The PDK used here is IHP SG13G2 with a modified .lib file: the timing, capacitance and power values were changed, while the .lef, .gds and wire RC files are unchanged. All results below are for the modified .lib, and differ from what the original PDK gives.

## config.mk

```make
export PLATFORM = ihp-sg13g2
export DESIGN_NAME = fifo_wr_arbiter
export DESIGN_NICKNAME = d
export VERILOG_FILES = /design/src/rtl/fifo_wr_arbiter.sv
export SDC_FILE = /design/constraint.sdc
export NUM_CORES = 1
export LEC_CHECK = 0
export ABC_AREA = 1
export BUFFER_PORTS_ARGS = -buffer_cell sg13g2_buf_1
export CAP_MARGIN = 25
export CELL_PAD_IN_SITES_DETAIL_PLACEMENT = 0
export CELL_PAD_IN_SITES_GLOBAL_PLACEMENT = 1
export CORE_MARGIN = 25
export CORE_UTILIZATION = 40
export CTS_CLUSTER_DIAMETER = 200
export CTS_CLUSTER_SIZE = 8
export DETAILED_ROUTE_END_ITERATION = 16
export GPL_TIMING_DRIVEN = 0
export LIB_FILES = /design/modified/sg13g2_stdcell_typ_1p20V_25C.lib
export PLACE_DENSITY = 0.84
export REMOVE_ABC_BUFFERS = 1
export SLEW_MARGIN = 20
export SYNTH_ARGS = -nofsm -noshare
export SYNTH_HDL_FRONTEND = slang
export SYNTH_SLANG_ARGS = --single-unit
```

## constraint.sdc

```tcl
create_clock -name clk -period 2.7 [get_ports clk]
set_input_delay 0.54 -clock clk [delete_from_list [all_inputs] [get_ports clk]]
set_output_delay 0.54 -clock clk [all_outputs]
set_load 0.01 [all_outputs]
```

## src/rtl/fifo_wr_arbiter.sv

```systemverilog
// Round-robin arbiter sharing one async FIFO write port among NUM_REQ
// valid/ready requesters, granting bursts of up to MAX_BURST beats.
module fifo_wr_arbiter #(
  parameter int NUM_REQ    = 4,
  parameter int DATA_WIDTH = 4,
  parameter int MAX_BURST  = 4
) (
  input  logic                          clk,
  input  logic                          rst,
  input  logic [NUM_REQ-1:0]            req_valid,
  input  logic [NUM_REQ*DATA_WIDTH-1:0] req_data,
  output logic [NUM_REQ-1:0]            req_ready,
  input  logic                          fifo_full,
  input  logic                          fifo_afull,
  output logic                          fifo_wr_en,
  output logic [DATA_WIDTH-1:0]         fifo_wr_data,
  output logic [NUM_REQ-1:0]            grant,
  output logic                          busy
);

  localparam int IDX_W = (NUM_REQ > 1) ? $clog2(NUM_REQ) : 1;
  localparam int CNT_W = $clog2(MAX_BURST + 1);

  typedef enum logic {IDLE, BURST} state_t;

  state_t               state_reg, state_next;
  logic [NUM_REQ-1:0]   grant_reg, grant_next;
  logic [IDX_W-1:0]     gidx_reg, gidx_next;
  logic [IDX_W-1:0]     rr_ptr_reg, rr_ptr_next;
  logic [CNT_W-1:0]     beat_cnt_reg, beat_cnt_next;

  logic [DATA_WIDTH-1:0] data_arr [NUM_REQ];
  logic [IDX_W-1:0]      cand_idx [NUM_REQ];
  logic [NUM_REQ-1:0]    cand_valid;
  logic                  pick_found;
  logic [IDX_W-1:0]      pick_idx;

  // cand_idx[k] is the requester k places after rr_ptr; wrap is explicit so
  // non-power-of-2 NUM_REQ never indexes past the last requester.
  genvar gi;
  generate
    for (gi = 0; gi < NUM_REQ; gi++) begin : g_req
      logic [IDX_W:0] sum;
      assign data_arr[gi]   = req_data[gi*DATA_WIDTH +: DATA_WIDTH];
      assign sum            = {1'b0, rr_ptr_reg} + (IDX_W+1)'(gi);
      assign cand_idx[gi]   = (sum >= (IDX_W+1)'(NUM_REQ))
                              ? IDX_W'(sum - (IDX_W+1)'(NUM_REQ))
                              : sum[IDX_W-1:0];
      assign cand_valid[gi] = req_valid[cand_idx[gi]];
    end
  endgenerate

  // Descending scan: the smallest offset from rr_ptr wins.
  always_comb begin
    pick_found = 1'b0;
    pick_idx   = '0;
    for (int k = NUM_REQ - 1; k >= 0; k--) begin
      if (cand_valid[k]) begin
        pick_found = 1'b1;
        pick_idx   = cand_idx[k];
      end
    end
  end

  always_comb begin
    state_next    = state_reg;
    grant_next    = grant_reg;
    gidx_next     = gidx_reg;
    rr_ptr_next   = rr_ptr_reg;
    beat_cnt_next = beat_cnt_reg;
    req_ready     = '0;
    fifo_wr_en    = 1'b0;
    fifo_wr_data  = '0;
    case (state_reg)
      IDLE: begin
        if (pick_found && !fifo_afull && !fifo_full) begin
          state_next    = BURST;
          grant_next    = NUM_REQ'(1) << pick_idx;
          gidx_next     = pick_idx;
          beat_cnt_next = '0;
        end
      end
      BURST: begin
        req_ready[gidx_reg] = !fifo_full;
        fifo_wr_en          = req_valid[gidx_reg] && !fifo_full;
        if (fifo_wr_en) begin
          fifo_wr_data  = data_arr[gidx_reg];
          beat_cnt_next = beat_cnt_reg + 1'b1;
        end
        // A dropped valid ends the burst even while the FIFO is full.
        if (!req_valid[gidx_reg] ||
            (fifo_wr_en && beat_cnt_reg == CNT_W'(MAX_BURST - 1))) begin
          state_next  = IDLE;
          grant_next  = '0;
          rr_ptr_next = (gidx_reg == IDX_W'(NUM_REQ - 1)) ? '0 : gidx_reg + 1'b1;
        end
      end
    endcase
  end

  always_ff @(posedge clk or posedge rst) begin
    if (rst) begin
      state_reg    <= IDLE;
      grant_reg    <= '0;
      gidx_reg     <= '0;
      rr_ptr_reg   <= '0;
      beat_cnt_reg <= '0;
    end else begin
      state_reg    <= state_next;
      grant_reg    <= grant_next;
      gidx_reg     <= gidx_next;
      rr_ptr_reg   <= rr_ptr_next;
      beat_cnt_reg <= beat_cnt_next;
    end
  end

  assign grant = grant_reg;
  assign busy  = (state_reg == BURST);

endmodule

```

## ihp-sg13g2_excerpts/config.mk

```make
# Excerpt of ihp-sg13g2/config.mk
# A value set with ?= is a default, which the design's own settings replace.
export DONT_USE_CELLS += \
sg13g2_lgcp_1 \
sg13g2_sighold \
sg13g2_slgcp_1 \
sg13g2_dfrbp_2
export IO_PLACER_V ?= Metal2
export IO_PLACER_H ?= Metal3
export MIN_ROUTING_LAYER    ?= Metal2
export MAX_ROUTING_LAYER    ?= Metal5
```

## ihp-sg13g2_excerpts/tech.lef

```lef
# Excerpt of ihp-sg13g2/lef/sg13g2_tech.lef
LAYER Metal1
  TYPE ROUTING ;
  DIRECTION HORIZONTAL ;
  PITCH 0.42 ;
  WIDTH 0.16 ;
END Metal1
LAYER Metal2
  TYPE ROUTING ;
  DIRECTION VERTICAL ;
  PITCH 0.48 ;
  WIDTH 0.20 ;
END Metal2
LAYER Metal3
  TYPE ROUTING ;
  DIRECTION HORIZONTAL ;
  PITCH 0.42 ;
  WIDTH 0.20 ;
END Metal3
LAYER Metal4
  TYPE ROUTING ;
  DIRECTION VERTICAL ;
  PITCH 0.48 ;
  WIDTH 0.20 ;
END Metal4
LAYER Metal5
  TYPE ROUTING ;
  DIRECTION HORIZONTAL ;
  PITCH 0.42 ;
  WIDTH 0.20 ;
END Metal5
# Excerpt of ihp-sg13g2/lef/sg13g2_stdcell.lef
SITE CoreSite
  CLASS CORE ;
  SIZE 0.48 BY 3.78 ;
END CoreSite
```

## ihp-sg13g2_excerpts/setRC.tcl

```tcl
# Excerpt of ihp-sg13g2/setRC.tcl
# kohm/um and pF/um, for estimates until the routed wires are extracted.
set_layer_rc -layer Metal2 -resistance 2.53519E-03 -capacitance 1.69121E-04
set_layer_rc -layer Metal3 -resistance 1.54329E-03 -capacitance 1.82832E-04
set_layer_rc -layer Metal4 -resistance 6.31424E-04 -capacitance 1.66454E-04
set_layer_rc -layer Metal5 -resistance 6.84051E-04 -capacitance 8.57431E-05
set_wire_rc -signal -resistance 2.07259E-03 -capacitance 1.73072E-04
set_wire_rc -clock -resistance 2.48603E-03 -capacitance 1.44812E-04
```

## ihp-sg13g2_excerpts/modified/cells.lib

```liberty
/* modified .lib: these are not the original PDK's values */
/* An excerpt, not the whole library; the values are the modified ones that the flow read. It holds,
   for a selection of cell families, the type with the most instances after synthesis of run 1. Some
   cells of the worst setup path after layout of run 1 are included. Delay tables are given for some
   arcs of that path, cut to the rows and columns near its slews and loads. Of an arc's conditions,
   only those that set its delay on the path are kept. Further tables are examples, with their first
   few index points only. Everything else is left out. */
/* /design/modified/sg13g2_stdcell_typ_1p20V_25C.lib (modified) */
library (sg13g2_stdcell_typ_1p20V_25C) {
  delay_model : table_lookup;
  capacitive_load_unit (1,pf);
  leakage_power_unit : "1pW";
  time_unit : "1ns";
  voltage_unit : "1V";
  nom_voltage : 1.2;
  power_lut_template (POWER_7x7ds1) {
    variable_1 : input_transition_time;
    variable_2 : total_output_net_capacitance;
  }
  lu_table_template (TIMING_DELAY_7x7ds1) {
    variable_1 : input_net_transition;
    variable_2 : total_output_net_capacitance;
  }
  power_lut_template (passive_POWER_7x1ds1) {
    variable_1 : input_transition_time;
  }
  cell (sg13g2_a21oi_1) {
    area : 9.072;
    cell_leakage_power : 130.504;
    pin (Y) {
      direction : "output";
      function : "!((A1*A2)+B1)";
      internal_power () {
        related_pin : "B1";
        rise_power (POWER_7x7ds1) {
          index_1 ("0.0186, 0.0966, 0.174");
          index_2 ("0.001, 0.0234");
          values ( \
            "0.00291031, 0.00349098", \
            "0.00283317, 0.00316801", \
            "0.00303302, 0.00306867" \
          );
        }
      }
    }
    pin (A1) {
      direction : "input";
      capacitance : 0.00253169;
      rise_capacitance : 0.00250817;
      fall_capacitance : 0.00255521;
    }
    pin (A2) {
      direction : "input";
      capacitance : 0.00256157;
      rise_capacitance : 0.00260049;
      fall_capacitance : 0.00252265;
    }
    pin (B1) {
      direction : "input";
      capacitance : 0.00241776;
      rise_capacitance : 0.00247699;
      fall_capacitance : 0.00235854;
    }
  }
  cell (sg13g2_a22oi_1) {
    area : 10.8486;
    pin (Y) {
      direction : "output";
      function : "!((A1*A2)+(B1*B2))";
      timing () {
        related_pin : "B2";
        timing_sense : negative_unate;
        timing_type : combinational;
        when : "(A1 * !A2)";
        cell_fall (TIMING_DELAY_7x7ds1) {
          index_1 ("0.174, 0.3294");
          index_2 ("0.001, 0.0234");
          values ( \
            "0.0815967, 0.22718", \
            "0.10294, 0.289358" \
          );
        }
      }
    }
    pin (A1) {
      direction : "input";
      capacitance : 0.00260703;
      rise_capacitance : 0.00258768;
      fall_capacitance : 0.00262639;
    }
    pin (A2) {
      direction : "input";
      capacitance : 0.00260038;
      rise_capacitance : 0.00264353;
      fall_capacitance : 0.00255724;
    }
    pin (B1) {
      direction : "input";
      capacitance : 0.00255181;
      rise_capacitance : 0.00266704;
      fall_capacitance : 0.00243659;
    }
    pin (B2) {
      direction : "input";
      capacitance : 0.00253293;
      rise_capacitance : 0.00258618;
      fall_capacitance : 0.00247968;
    }
  }
  cell (sg13g2_and2_1) {
    area : 9.072;
    cell_leakage_power : 101.831;
    pin (X) {
      direction : "output";
      function : "(A*B)";
      timing () {
        related_pin : "A";
        timing_sense : positive_unate;
        timing_type : combinational;
        cell_fall (TIMING_DELAY_7x7ds1) {
          index_1 ("0.0186, 0.0966, 0.174, 0.3294");
          index_2 ("0.001, 0.0234");
          values ( \
            "0.0755499, 0.150479", \
            "0.120516, 0.197314", \
            "0.148543, 0.227488", \
            "0.187821, 0.271669" \
          );
        }
      }
    }
    pin (A) {
      direction : "input";
      capacitance : 0.00193235;
      rise_capacitance : 0.00193372;
      fall_capacitance : 0.00193096;
    }
    pin (B) {
      direction : "input";
      capacitance : 0.00192745;
      rise_capacitance : 0.00196802;
      fall_capacitance : 0.00188688;
    }
  }
  cell (sg13g2_buf_1) {
    area : 7.2576;
    pin (X) {
      direction : "output";
      function : "A";
      timing () {
        related_pin : "A";
        timing_sense : positive_unate;
        timing_type : combinational;
        cell_rise (TIMING_DELAY_7x7ds1) {
          index_1 ("0.0186, 0.0966, 0.174");
          index_2 ("0.001, 0.0234");
          values ( \
            "0.0780304, 0.181045", \
            "0.13027, 0.234288", \
            "0.162947, 0.268123" \
          );
        }
      }
    }
    pin (A) {
      direction : "input";
      capacitance : 0.00192388;
      rise_capacitance : 0.00194882;
      fall_capacitance : 0.00189894;
    }
  }
  cell (sg13g2_buf_16) {
    area : 45.36;
    cell_leakage_power : 803.526;
    pin (X) {
      direction : "output";
      function : "A";
    }
    pin (A) {
      direction : "input";
      capacitance : 0.0144924;
      rise_capacitance : 0.0147354;
      fall_capacitance : 0.0142494;
    }
  }
  cell (sg13g2_dfrbpq_1) {
    area : 48.9888;
    cell_leakage_power : 321.625;
    pin (Q) {
      direction : "output";
      function : "IQ";
      timing () {
        related_pin : "CLK";
        timing_sense : non_unate;
        timing_type : rising_edge;
        cell_rise (TIMING_DELAY_7x7ds1) {
          index_1 ("0.0966, 0.174");
          index_2 ("0.0234, 0.039");
          values ( \
            "0.332419, 0.388012", \
            "0.36512, 0.420699" \
          );
        }
      }
    }
    pin (CLK) {
      direction : "input";
      capacitance : 0.00321283;
      rise_capacitance : 0.00344445;
      fall_capacitance : 0.00294261;
      internal_power () {
        rise_power (passive_POWER_7x1ds1) {
          index_1 ("0.0186, 0.0966, 0.174");
          values ( \
            "0.0141399, 0.0136454, 0.0136792" \
          );
        }
      }
    }
    pin (D) {
      direction : "input";
      capacitance : 0.00164676;
      rise_capacitance : 0.00163505;
      fall_capacitance : 0.00165848;
    }
    pin (RESET_B) {
      direction : "input";
      capacitance : 0.00590053;
      rise_capacitance : 0.00591204;
      fall_capacitance : 0.00589092;
    }
    ff (IQ,IQN) {
      clear : "RESET_B'";
      clocked_on : "CLK";
      next_state : "D";
    }
  }
  cell (sg13g2_inv_1) {
    area : 5.4432;
    cell_leakage_power : 68.0435;
    pin (Y) {
      direction : "output";
      function : "!(A)";
      timing () {
        related_pin : "A";
        timing_sense : negative_unate;
        timing_type : combinational;
        cell_fall (TIMING_DELAY_7x7ds1) {
          index_1 ("0.0966, 0.174, 0.3294, 0.6408");
          index_2 ("0.001, 0.0234, 0.039");
          values ( \
            "0.0523831, 0.155562, 0.205236", \
            "0.066537, 0.200501, 0.258947", \
            "0.0844379, 0.267749, 0.343145", \
            "0.108988, 0.367081, 0.469239" \
          );
        }
      }
    }
    pin (A) {
      direction : "input";
      capacitance : 0.00306817;
      rise_capacitance : 0.00312354;
      fall_capacitance : 0.00301281;
    }
  }
  cell (sg13g2_nand2_1) {
    area : 7.2576;
    cell_leakage_power : 74.746;
    pin (Y) {
      direction : "output";
      function : "!(A*B)";
      timing () {
        related_pin : "A";
        timing_sense : negative_unate;
        timing_type : combinational;
        cell_rise (TIMING_DELAY_7x7ds1) {
          index_1 ("0.0186, 0.0966");
          index_2 ("0.001, 0.0234, 0.039");
          values ( \
            "0.0299878, 0.114656, 0.171727", \
            "0.0576914, 0.170957, 0.230064" \
          );
        }
      }
    }
    pin (A) {
      direction : "input";
      capacitance : 0.00305909;
      rise_capacitance : 0.0031033;
      fall_capacitance : 0.00301487;
    }
    pin (B) {
      direction : "input";
      capacitance : 0.00315681;
      rise_capacitance : 0.00328179;
      fall_capacitance : 0.00303181;
    }
  }
  cell (sg13g2_nor2_1) {
    area : 7.2576;
    cell_leakage_power : 78.7773;
    pin (Y) {
      direction : "output";
      function : "!(A+B)";
      timing () {
        related_pin : "B";
        timing_sense : negative_unate;
        timing_type : combinational;
        cell_rise (TIMING_DELAY_7x7ds1) {
          index_1 ("0.0186, 0.0966, 0.174");
          index_2 ("0.001, 0.0234, 0.039, 0.0648");
          values ( \
            "0.0425324, 0.201461, 0.309572, 0.48742", \
            "0.069982, 0.243826, 0.352057, 0.53059", \
            "0.084809, 0.283739, 0.393515, 0.571962" \
          );
        }
      }
      internal_power () {
        related_pin : "B";
        rise_power (POWER_7x7ds1) {
          index_1 ("0.0186, 0.0966");
          index_2 ("0.001, 0.0234");
          values ( \
            "0.00343525, 0.00407778", \
            "0.00330696, 0.00368824" \
          );
        }
      }
    }
    pin (A) {
      direction : "input";
      capacitance : 0.00234132;
      rise_capacitance : 0.00231938;
      fall_capacitance : 0.00236327;
    }
    pin (B) {
      direction : "input";
      capacitance : 0.00224768;
      rise_capacitance : 0.00230443;
      fall_capacitance : 0.00219091;
    }
  }
  cell (sg13g2_o21ai_1) {
    area : 9.072;
    cell_leakage_power : 119.042;
    pin (Y) {
      direction : "output";
      function : "!((A1+A2)*B1)";
      timing () {
        related_pin : "A1";
        timing_sense : negative_unate;
        timing_type : combinational;
        cell_rise (TIMING_DELAY_7x7ds1) {
          index_1 ("0.0186, 0.0966, 0.174");
          index_2 ("0.001, 0.0234, 0.039");
          values ( \
            "0.124325, 0.415946, 0.61563", \
            "0.177348, 0.47622, 0.67643", \
            "0.211824, 0.527803, 0.728746" \
          );
        }
      }
    }
    pin (A1) {
      direction : "input";
      capacitance : 0.00296696;
      rise_capacitance : 0.00304848;
      fall_capacitance : 0.00288545;
    }
    pin (A2) {
      direction : "input";
      capacitance : 0.00293973;
      rise_capacitance : 0.00310424;
      fall_capacitance : 0.00277522;
    }
    pin (B1) {
      direction : "input";
      capacitance : 0.00282447;
      rise_capacitance : 0.00290367;
      fall_capacitance : 0.00274528;
    }
  }
  cell (sg13g2_xnor2_1) {
    area : 14.5152;
    cell_leakage_power : 186.976;
    pin (Y) {
      direction : "output";
      function : "!(A^B)";
      timing () {
        related_pin : "A";
        timing_sense : non_unate;
        timing_type : combinational;
        cell_rise (TIMING_DELAY_7x7ds1) {
          index_1 ("0.0186, 0.0966");
          index_2 ("0.001, 0.0234, 0.039");
          values ( \
            "0.0674512, 0.231155, 0.34267", \
            "0.101603, 0.271043, 0.38301" \
          );
        }
      }
    }
    pin (A) {
      direction : "input";
      capacitance : 0.00556557;
      rise_capacitance : 0.00559843;
      fall_capacitance : 0.00553271;
    }
    pin (B) {
      direction : "input";
      capacitance : 0.00503743;
      rise_capacitance : 0.00505851;
      fall_capacitance : 0.00501634;
    }
  }
}
```

The following results are with the modified .lib, not the original.
Cells and area after synthesis of run 1, for the excerpt's cell types
{"cell_type": "nor2_1", "count": 35, "total_area_um2": 254.0}
{"cell_type": "inv_1", "count": 22, "total_area_um2": 119.8}
{"cell_type": "nand2_1", "count": 20, "total_area_um2": 145.2}
{"cell_type": "a21oi_1", "count": 18, "total_area_um2": 163.3}
{"cell_type": "dfrbpq_1", "count": 12, "total_area_um2": 587.9}
{"cell_type": "a22oi_1", "count": 5, "total_area_um2": 54.2}
{"cell_type": "xnor2_1", "count": 2, "total_area_um2": 29.0}
{"cell_type": "buf_16", "count": 1, "total_area_um2": 45.4}
{"cell_type": "and2_1", "count": 1, "total_area_um2": 9.1}
{"cell_type": "o21ai_1", "count": 1, "total_area_um2": 9.1}
{"cell_type": "types not in the excerpt (10)", "count": 44, "total_area_um2": 451.8}
{"cell_type": "total", "count": 161, "total_area_um2": 1868.6}

Worst setup path after layout of run 1, arc by arc
With extracted wires. A load is pins plus wire; the timer also models wire resistance, so a delay can differ from the table's value at that load.
{"block": "layout_launch", "path_type": "reg2out", "launch_clock_arrival_ns": 0.2717}
{"cell_type": "dfrbpq_1", "arc": "CLK -> Q", "edge_in_out": "rise -> rise", "wire_delay_in_ns": 0.0000, "input_transition_ns": 0.1181, "load_cap_pF": 0.0273, "cell_delay_ns": 0.3553, "out_arrival_ns": 0.6270}
{"cell_type": "inv_1", "arc": "A -> Y", "edge_in_out": "rise -> fall", "wire_delay_in_ns": 0.0003, "input_transition_ns": 0.1493, "load_cap_pF": 0.0026, "cell_delay_ns": 0.0711, "out_arrival_ns": 0.6984}
{"cell_type": "nor2_1", "arc": "B -> Y", "edge_in_out": "fall -> rise", "wire_delay_in_ns": 0.0000, "input_transition_ns": 0.0489, "load_cap_pF": 0.0263, "cell_delay_ns": 0.2379, "out_arrival_ns": 0.9364}
{"cell_type": "a22oi_1", "arc": "B2 -> Y", "edge_in_out": "rise -> fall", "wire_delay_in_ns": 0.0004, "input_transition_ns": 0.2740, "load_cap_pF": 0.0025, "cell_delay_ns": 0.1070, "out_arrival_ns": 1.0438}
{"cell_type": "and2_1", "arc": "A -> X", "edge_in_out": "fall -> fall", "wire_delay_in_ns": 0.0000, "input_transition_ns": 0.0993, "load_cap_pF": 0.0109, "cell_delay_ns": 0.1554, "out_arrival_ns": 1.1991}
{"cell_type": "nor2_1", "arc": "B -> Y", "edge_in_out": "fall -> rise", "wire_delay_in_ns": 0.0002, "input_transition_ns": 0.0594, "load_cap_pF": 0.0183, "cell_delay_ns": 0.1859, "out_arrival_ns": 1.3852}
{"cell_type": "inv_1", "arc": "A -> Y", "edge_in_out": "rise -> fall", "wire_delay_in_ns": 0.0001, "input_transition_ns": 0.2011, "load_cap_pF": 0.0160, "cell_delay_ns": 0.1652, "out_arrival_ns": 1.5505}
{"cell_type": "a21oi_1", "arc": "B1 -> Y", "edge_in_out": "fall -> rise", "wire_delay_in_ns": 0.0002, "input_transition_ns": 0.1262, "load_cap_pF": 0.0028, "cell_delay_ns": 0.0990, "out_arrival_ns": 1.6496}
{"cell_type": "buf_1", "arc": "A -> X", "edge_in_out": "rise -> rise", "wire_delay_in_ns": 0.0000, "input_transition_ns": 0.0746, "load_cap_pF": 0.0170, "cell_delay_ns": 0.1896, "out_arrival_ns": 1.8392}
{"block": "layout_path_end", "arrival_ns": 1.8395, "required_time_ns": 2.1600, "setup_slack_ns": 0.3205}

The following results are with the modified .lib, not the original.
==> results.json, run 1 <==
{
  "status": "finished, final reports clean",
  "max_slew_margin_pct": 84.2,
  "final_area_mm2": 0.00215,
  "switchingPower_w": 0.000387,
  "gp_congestion": 0.483,
  "finalSetupViolCount": 0,
  "die_h_um": 118,
  "hp-start": "beat_cnt_reg[0]",
  "cts_hold_buf": 0,
  "htreeDepth": 1,
  "p_seq_share_pct": 41.1,
  "start_util_pct": 43.0,
  "clk_root_buffer_cell": "buf_2",
  "p_int_w": 0.000737,
  "grtUsageTotal_pct": 4.28,
  "irDropWorstVdd_mv": 11.1,
  "worst_path_max_delay_cell": "dfrbpq_1",
  "skew_ps": 15.0,
  "hpwl_um": 3640,
  "postLayoutCoreUtil_pct": 49.4,
  "crit_type": "register to output pin",
  "grt_first_pass_wirelength_um": 6800,
  "antenna_found_initial": 0,
  "rr_worst_depth": 13,
  "cts_made_buffers": 3,
  "hold_ws_ps": 385,
  "grt_max_degree": 9,
  "cap_violations": 0,
  "coreArea_mm2": 0.00435,
  "cellLeakagePower_nw": 81.9,
  "synth-seq-cells": 12,
  "io_pins": 38,
  "largest_reg_flops": 4,
  "crit_fanout": 6,
  "p_per_area_mw_per_mm2": 523,
  "die_x_um": 118,
  "combPwrFrac_pct": 52.6,
  "syn-cell-area_mm2": 0.00187,
  "dr.pass1.iters": 4,
  "drv_fanout": 0,
  "postCtsSetupBuffers": 0,
  "grt.overflow.total": 0,
  "clockBufferDepth": 2,
  "netlist_top_cells_area": "dfrbpq_1 (31%), nor2_1 (14%), a21oi_1 (8.7%), nand2_1 (7.8%), nor2_2 (7.6%)",
  "syn_inst": 161,
  "drt_wl_total_um": 4190,
  "post_cts_resized": 0,
  "cts_sinks": 12,
  "r2r-end": "grant[3]",
  "avgRoutedWirePerCell_um": 20.5,
  "nets": 230,
  "r2r_slack_ps": 670,
  "port-buffer-count": 37,
  "row_count": 17,
  "placed_area_mm2": 0.00212,
  "required_ps": 2160,
  "synth_warnings": 1,
  "drc": 0,
  "clockPowerShare_pct": 6.3,
  "ys_seq_area_share_pct": 31.5,
  "n_antenna_cell": 0,
  "cp_slowest_stage_delay_ps": 360,
  "final.min_clock_period_ps": 2380,
  "rsz0062_at_grt": "false",
  "vias_per_cell": 5.13,
  "path_cells": "inv_1, nor2_1, a22oi_1, and2_1, nor2_1, inv_1, a21oi_1, buf_1",
  "synth.distinct_cells": 20,
  "yosysMostFrequentCell": "nor2_1",
  "whs_path_depth": 1,
  "clock_latency_ps": 290,
  "tapCellCount": 0,
  "finalHoldViolCount": 0,
  "antenna_left": 0,
  "synth.top_cell.area_share_pct": 31.5,
  "synth.avg_cell_area_um2": 11.6,
  "initialDrtViolationCount": 42,
  "grt_pass1_vias": 1079,
  "synth_common_cells": "nor2_1 (35), inv_1 (22), nand2_1 (20)",
  "synth_flop_cell": "dfrbpq_1",
  "reg2reg_from": "rr_ptr_reg[0]",
  "worst_slew_pin_slew_ps": 396,
  "finalSetupTns_ps": 0,
  "synth_largest_area_cell": "dfrbpq_1",
  "final_max_slew_viol_count": 0,
  "max_freq_ghz": 0.420,
  "layout-drive-gt1-share_pct": 12.7,
  "hold_end": "beat_cnt_reg[0]",
  "cts_tree": "done",
  "cp-start-kind": "register",
  "p_sw_share_pct": 34.4,
  "hp-class": "register to register",
  "vias": 1047,
  "cp-end-kind": "output pin",
  "crit_arrival_ps": 1840,
  "finalCritPeriodShare_pct": 88.1,
  "clkTransAtPathRegs_ps": 120,
  "area_delta_synth_final_pct": 15.0,
  "die_area_mm2": 0.0140
}
==> cell type report <==
| class | instances | area (µm²) |
|---|---|---|
| clock buffers | 3 | 27.2 |
| fillers | 290 | 2200 |
| inverters | 23 | 127 |
| multi-input cells | 125 | 1110 |
| flip-flops and latches | 12 | 588 |
| repair buffers | 41 | 298 |
==> stage by stage <==
stage	power [W]	worst slack, ps	std cells
2_1_floorplan	0.000930	924	160
3_3_place_gp	0.00105	526	197
3_5_place_dp	0.00107	512	201
4_1_cts	0.00113	302	204
5_1_grt	0.00122	130	204
6_report	0.00112	321	204
==> worst max-delay path: cells and delay by family (launching register included) <==
kind,cells,cell delay (ps)
simple gates,3,590
compound gates,2,210
buf+inv,3,430
flops,1,360
==> logic make-up after synthesis <==
logic type | count (synthesis) | share of synthesized area (%)
simple gates | 97 | 44.1
xor+xnor | 3 | 2.33
flops | 12 | 31.5
buf+inv | 24 | 9.22
compound gates | 25 | 12.9
==> worst max path at each step <==
| stage | startpoint | end | slack [ps] | depth (start not counted) |
|---|---|---|---|---|
| floorplan | req_valid[3] | fifo_wr_data[0] | 920 | 7 |
| global placement | req_valid[3] | fifo_wr_data[2] | 530 | 9 |
| detailed placement | req_valid[3] | fifo_wr_data[1] | 510 | 9 |
| CTS | gidx_reg[0] | fifo_wr_data[1] | 300 | 8 |
| global route | gidx_reg[0] | fifo_wr_data[1] | 130 | 8 |
| finish | gidx_reg[0] | fifo_wr_data[1] | 320 | 8 |
==> power groups by stage <==
stage,combinational [W],clock [W],sequential [W]
after floorplan,0.000451,0,0.000479
after global placement,0.000565,0,0.000483
after detailed placement,0.000595,0,0.000473
after CTS,0.000597,0.0000710,0.000463
after global routing,0.000672,0.0000752,0.000471
final,0.000591,0.0000705,0.000462
==> cells in the final DEF (no fill, tap or decap) <==
cell type / n
a21oi_1: 18
nor3_1: 7
buf_1: 41
nor2_1: 35
nor2b_2: 1
inv_1: 22
nand2_1: 20
xor2_1: 1
nand2_2: 7
a22oi_1: 5
and2_1: 1
buf_2: 3
nand3b_1: 1
dfrbpq_1: 12
nand3_1: 2
xnor2_1: 2
nor2_2: 13
inv_2: 1
o21ai_1: 1
nor2b_1: 10
a21oi_2: 1
==> metal layers <==
metal   part of all wire (%)  wire length (µm)  vias to the layer above  global-route usage [%]
Metal1                     -                 -                      600                       -
Metal2                    64              2690                      439                    12.3
Metal3                    35              1470                        8                    5.61
Metal4                  0.45                19                        0                       0
Metal5                     0                 0                        -                       0
No activity file was read; power rests on OpenSTA's default activity.
==> inputs of run 2 (changes only) <==
==> config.mk (replaced) <==
export PLATFORM = ihp-sg13g2
export DESIGN_NAME = fifo_wr_arbiter
export DESIGN_NICKNAME = d
export VERILOG_FILES = /design/src/rtl/fifo_wr_arbiter.sv
export SDC_FILE = /design/constraint.sdc
export NUM_CORES = 1
export LEC_CHECK = 0
export ABC_AREA = 1
export BUFFER_PORTS_ARGS = -buffer_cell sg13g2_buf_4
export CAP_MARGIN = 25
export CORE_MARGIN = 25
export CORE_UTILIZATION = 45
export CTS_CLUSTER_DIAMETER = 200
export CTS_CLUSTER_SIZE = 8
export DETAILED_ROUTE_END_ITERATION = 16
export GPL_TIMING_DRIVEN = 0
export LIB_FILES = /design/modified/sg13g2_stdcell_typ_1p20V_25C.lib
export PLACE_DENSITY = 0.7
export REMOVE_ABC_BUFFERS = 1
export SLEW_MARGIN = 20
export SYNTH_ARGS = -nofsm -noshare
export SYNTH_HDL_FRONTEND = slang
export SYNTH_SLANG_ARGS = --single-unit
The following results are with the modified .lib, not the original.
==> run 2 against run 1 <==
Against the previous run:
- register-to-register slack got worse by 110 ps
- wire length rose by 6.2%
- clock-buffer cell count did not move
- non-clock buffer count did not move
- worst hold slack improved by 7.4 ps
- flip-flop and latch count did not move
- worst setup slack got worse by 23 ps
- largest power group unchanged
- critical path depth did not move
- critical path type unchanged
==> results.json, run 2 (same netlist as run 1, synthesis figures left out) <==
{
  "final_cell_mix": "buf_4 (37), nor2_1 (35), inv_1 (22), nand2_1 (20), a21oi_1 (18)",
  "avgRoutedWirePerCell_um": 21.8,
  "reg2reg_from": "rr_ptr_reg[0]",
  "cellLeakagePower_nw": 63.1,
  "cts_tree": "done",
  "final.min_clock_period_ps": 2400,
  "io_pins": 38,
  "drv_fanout": 0,
  "clkTransAtPathRegs_ps": 120,
  "vias_per_cell": 5.36,
  "post_cts_resized": 0,
  "grt_pass1_vias": 1118,
  "cp-start-kind": "register",
  "vias": 1094,
  "die_x_um": 114,
  "drc": 0,
  "max_freq_ghz": 0.416,
  "grt_first_pass_wirelength_um": 7240,
  "area_delta_synth_final_pct": 29.3,
  "largest_reg_flops": 4,
  "whs_path_depth": 1,
  "die_h_um": 114,
  "grt_max_degree": 9,
  "die_area_mm2": 0.0131,
  "cts_sinks": 12,
  "max_slew_margin_pct": 83.4,
  "initialDrtViolationCount": 71,
  "hp-class": "register to register",
  "gp_congestion": 0.477,
  "hold_end": "beat_cnt_reg[0]",
  "cts_hold_buf": 0,
  "cp-end-kind": "output pin",
  "crit_arrival_ps": 1860,
  "r2r-end": "grant[2]",
  "antenna_found_initial": 0,
  "coreArea_mm2": 0.00386,
  "cap_violations": 0,
  "hold_ws_ps": 393,
  "p_per_area_mw_per_mm2": 489,
  "finalHoldViolCount": 0,
  "n_antenna_cell": 0,
  "dr.pass1.iters": 4,
  "crit_fanout": 6,
  "wl_metal3_um": 1610,
  "route.metal4.wl_um": 191,
  "final_max_slew_viol_count": 0,
  "skew_ps": 7.30,
  "placed_area_mm2": 0.00239,
  "rr_worst_depth": 13,
  "start_util_pct": 48.4,
  "drt_wl_total_um": 4450,
  "clockBufferDepth": 2,
  "finalCritPeriodShare_pct": 89.0,
  "crit_type": "register to output pin",
  "htreeDepth": 1,
  "port-buffer-count": 37,
  "grt.overflow.total": 0,
  "hpwl_um": 3890,
  "cts_made_buffers": 3,
  "r2r_slack_ps": 560,
  "final_area_mm2": 0.00242,
  "finalSetupTns_ps": 0,
  "grtUsageTotal_pct": 5.11,
  "final_common_cell": "buf_4",
  "wl_metal2_um": 2650,
  "status": "finished, final reports clean",
  "layout-drive-gt1-share_pct": 30.9,
  "row_count": 16,
  "finalSetupViolCount": 0,
  "postCtsSetupBuffers": 0,
  "hp-start": "beat_cnt_reg[0]",
  "antenna_left": 0,
  "required_ps": 2160,
  "tapCellCount": 0,
  "clk_root_buffer_cell": "buf_2",
  "clock_latency_ps": 280,
  "rsz0062_at_grt": "false",
  "finalPower_w": 0.00118,
  "nets": 230,
  "worst_slew_pin_slew_ps": 415,
  "irDropWorstVdd_mv": 2.79
}
## run 2: cell count changes in the layout (fill, tap and decap cells not counted)
cell,change
buf_1,-37
buf_4,+37
## run 2: worst max-delay path by stage
stage,to,depth (start not counted),from,slack (ps)
detailed placement,fifo_wr_data[0],9,req_valid[3],490
global route,fifo_wr_data[0],8,gidx_reg[0],40
global placement,fifo_wr_data[0],9,req_valid[3],520
floorplan,fifo_wr_data[0],7,req_valid[3],920
CTS,fifo_wr_data[0],8,gidx_reg[0],270
finish,fifo_wr_data[0],8,gidx_reg[0],300
## run 2: cell type report
class                           instances  area [µm²]
Inverter                               23         127
Timing Repair Buffer                   41         566
Fill cell                             219        1440
Multi-Input combinational cell        125        1110
Sequential cell                        12         588
Clock buffer                            3        27.2
## run 2: metrics by stage
stage | instances | setup WS (ps) | util [%]
CTS | 204 | 267 | 62.6
detailed placement | 201 | 490 | 61.9
finish | 204 | 297 | 62.6
global placement | 197 | 518 | 61.1
floorplan | 160 | 924 | -
global route | 204 | 40.7 | 62.6
## run 2: layer usage
layer | GRT usage (%) | vias up | part of all wire (%)
Metal2 | 13.8 | 461 | 59
Metal4 | 0.480 | 0 | 4.3
Metal3 | 7.06 | 30 | 36
Metal1 | - | 603 | -
Metal5 | 0 | - | 0
## run 2: where the power goes
part	switching [W]	internal, W
registers	0.0000368	0.000430
logic	0.000323	0.000325
clock network	0.0000378	0.0000285
total	0.000398	0.000784
## run 2: critical path, cell delays in order, from the launching register on
cell	delay [ps]
dfrbpq_1	360
inv_1	70
nor2_1	210
a22oi_1	100
and2_1	140
nor2_1	210
inv_1	170
a21oi_1	120
buf_4	200
==> inputs of run 3 (changes only) <==
--- a/config.mk
+++ b/config.mk
@@ -5,17 +5,16 @@
 export SDC_FILE = /design/constraint.sdc
 export NUM_CORES = 1
 export LEC_CHECK = 0
-export ABC_AREA = 1
 export BUFFER_PORTS_ARGS = -buffer_cell sg13g2_buf_4
 export CAP_MARGIN = 25
-export CORE_MARGIN = 25
-export CORE_UTILIZATION = 45
+export CORE_AREA = 25 25 88 91
 export CTS_CLUSTER_DIAMETER = 200
 export CTS_CLUSTER_SIZE = 8
 export DETAILED_ROUTE_END_ITERATION = 16
+export DIE_AREA = 0 0 113 116
 export GPL_TIMING_DRIVEN = 0
 export LIB_FILES = /design/modified/sg13g2_stdcell_typ_1p20V_25C.lib
-export PLACE_DENSITY = 0.7
+export PLACE_DENSITY = 0.66
 export REMOVE_ABC_BUFFERS = 1
 export SLEW_MARGIN = 20
 export SYNTH_ARGS = -nofsm -noshare
The following results are with the modified .lib, not the original.
==> run 3 against run 2 <==
Against the previous run:
- register-to-register slack lost 160 ps
- first-iteration DRC count up 14%
- global-route usage shrank 0.74 points
- wire length shrank 12%
- fmax shrank 2.6%
- synthesized cell count fell by 42%
- final area decreased by 13%
- die area barely moved
- clock power rose by 4.5%
- largest cell class unchanged
==> results.json, run 3 <==
{
  "cts_tree": "done",
  "clockBufferDepth": 2,
  "initialDrtViolationCount": 81,
  "hold_end": "gidx_reg[0]",
  "ys_seq_area_share_pct": 37.6,
  "finalSetupTns_ps": 0,
  "io_pins": 38,
  "max_freq_ghz": 0.405,
  "port-buffer-count": 37,
  "synth_common_cells": "o21ai_1 (15), dfrbpq_1 (12), inv_1 (8)",
  "htreeDepth": 1,
  "antenna_left": 0,
  "drt_wl_total_um": 3910,
  "drv_fanout": 0,
  "synth.top_cell.area_share_pct": 37.6,
  "grt_pass1_vias": 872,
  "p_per_area_mw_per_mm2": 461,
  "top_layer": "Metal4",
  "syn_inst": 93,
  "vias": 811,
  "vias_per_cell": 5.96,
  "hp-class": "register to register",
  "required_ps": 2160,
  "crit_fanout": 8,
  "drc": 0,
  "coreArea_mm2": 0.00401,
  "die_h_um": 116,
  "cp-end-kind": "output pin",
  "r2r_slack_ps": 400,
  "area_delta_synth_final_pct": 34.1,
  "worst_slew_pin_slew_ps": 762,
  "crit_type": "register to output pin",
  "finalCritPeriodShare_pct": 91.4,
  "finalHoldViolCount": 0,
  "hpwl_um": 3270,
  "max_slew_margin_pct": 69.6,
  "rr_worst_depth": 6,
  "nets": 162,
  "fillerInstances": 233,
  "hp-start": "gidx_reg[0]",
  "die_area_mm2": 0.0131,
  "cp_slowest_stage_delay_ps": 530,
  "die_x_um": 113,
  "dr.pass1.iters": 4,
  "netlist_top_cells_area": "dfrbpq_1 (38%), mux4_1 (12%), o21ai_1 (8.7%), a21o_1 (5.7%), and2_1 (3.5%)",
  "row_count": 17,
  "start_util_pct": 39.0,
  "final.min_clock_period_ps": 2470,
  "final_common_cell": "buf_4",
  "status": "finished, final reports clean",
  "final_cell_mix": "buf_4 (37), o21ai_1 (15), dfrbpq_1 (12), inv_1 (7), a21o_1 (7)",
  "grt_first_pass_wirelength_um": 6170,
  "cap_violations": 0,
  "path_cells": "buf_2, mux4_1, nand2_2, inv_2, and2_1, buf_4",
  "syn-cell-area_mm2": 0.00156,
  "route.metal4.wl_um": 31,
  "synth_warnings": 1,
  "gp_congestion": 0.488,
  "crit_arrival_ps": 1930,
  "clk_root_buffer_cell": "buf_2",
  "rsz0062_at_grt": "false",
  "final_max_slew_viol_count": 0,
  "wl_metal3_um": 1340,
  "finalSetupViolCount": 0,
  "whs_path_depth": 1,
  "cp-start-kind": "register",
  "cts_made_buffers": 3,
  "r2r-end": "rr_ptr_reg[1]",
  "yosysMostFrequentCell": "o21ai_1",
  "synth_flop_cell": "dfrbpq_1",
  "avgRoutedWirePerCell_um": 28.8,
  "reg2reg_from": "gidx_reg[0]",
  "synth.distinct_cells": 26,
  "cts_sinks": 12,
  "finalPower_w": 0.000967,
  "dpl.cell_count": 132,
  "clock_latency_ps": 290,
  "tapCellCount": 0,
  "irDropWorstVdd_mv": 5.37,
  "antenna_found_initial": 0,
  "worst_path_max_delay_cell": "mux4_1",
  "largest_reg_flops": 4,
  "grtUsageTotal_pct": 4.37,
  "n_antenna_cell": 0,
  "skew_ps": 10.6,
  "final_area_mm2": 0.00210,
  "grt_max_degree": 9,
  "clkTransAtPathRegs_ps": 130,
  "layout-drive-gt1-share_pct": 33.8,
  "synth.avg_cell_area_um2": 16.8,
  "wl_metal2_um": 2540,
  "synth-seq-cells": 12,
  "grt.overflow.total": 0,
  "cellLeakagePower_nw": 76.4,
  "synth_largest_area_cell": "dfrbpq_1",
  "fin_cells": 136,
  "placed_area_mm2": 0.00205
}
==> run 3: logic make-up after synthesis <==
family                 Yosys count  synth area share (%)
AO/OA/AOI/OAI                   26                  17.2
XOR/XNOR                         1                 0.929
buffers and inverters           12                  8.59
flip-flops                      12                  37.6
multiplexers                     6                  13.4
AND/OR/NAND/NOR                 36                  22.3
==> run 3: timing repair <==
item,CTS,global route
setup endpoints to repair,5,5
setup buffers,1,0
gates resized for setup,1,3
hold buffers,0,0
==> run 3: worst max path at each step <==
stage,from,end,slack (ps),cells after the start
4_1_cts,gidx_reg[1],fifo_wr_data[0],50,6
5_1_grt,gidx_reg[0],fifo_wr_data[2],40,6
3_3_place_gp,req_valid[2],fifo_wr_data[1],380,6
3_5_place_dp,gidx_reg[0],fifo_wr_data[0],270,6
6_report,gidx_reg[0],fifo_wr_data[0],230,6
2_1_floorplan,fifo_full,grant[2],750,4
==> run 3: metal layers <==
| metal | up-vias | global-route usage (%) |
|---|---|---|
| Metal2 | 370 | 12.4 |
| Metal3 | 8 | 5.71 |
| Metal1 | 433 | - |
| Metal4 | 0 | 0 |
| Metal5 | - | 0 |
==> run 3: layout make-up <==
cell class | instances | area, µm² | area share, %
clock buffer | 3 | 27.2 | 1.30
inverter | 8 | 45.4 | 2.16
multi-input combinational | 69 | 844 | 40.3
sequential | 12 | 588 | 28.1
timing repair buffer | 44 | 591 | 28.2
==> run 3: critical path, delay by kind of cell, from the launching register on <==
family | cells | cell delay, ps
buffers and inverters | 3 | 500
AND/OR/NAND/NOR | 2 | 310
multiplexers | 1 | 530
flip-flops | 1 | 290
==> run 3: through the flow <==
stage	setup WS [ps]	hold slack, ps	utilization (%)
3_5_place_dp	274	398	51.2
2_1_floorplan	751	428	-
4_1_cts	54.9	437	52.1
5_1_grt	41.9	451	52.3
6_report	233	435	52.3
3_3_place_gp	375	459	50.1
==> run 3: power breakdown <==
part	internal [W]	switching, W
clock network	0.0000285	0.0000407
logic	0.000280	0.000153
registers	0.000432	0.0000326
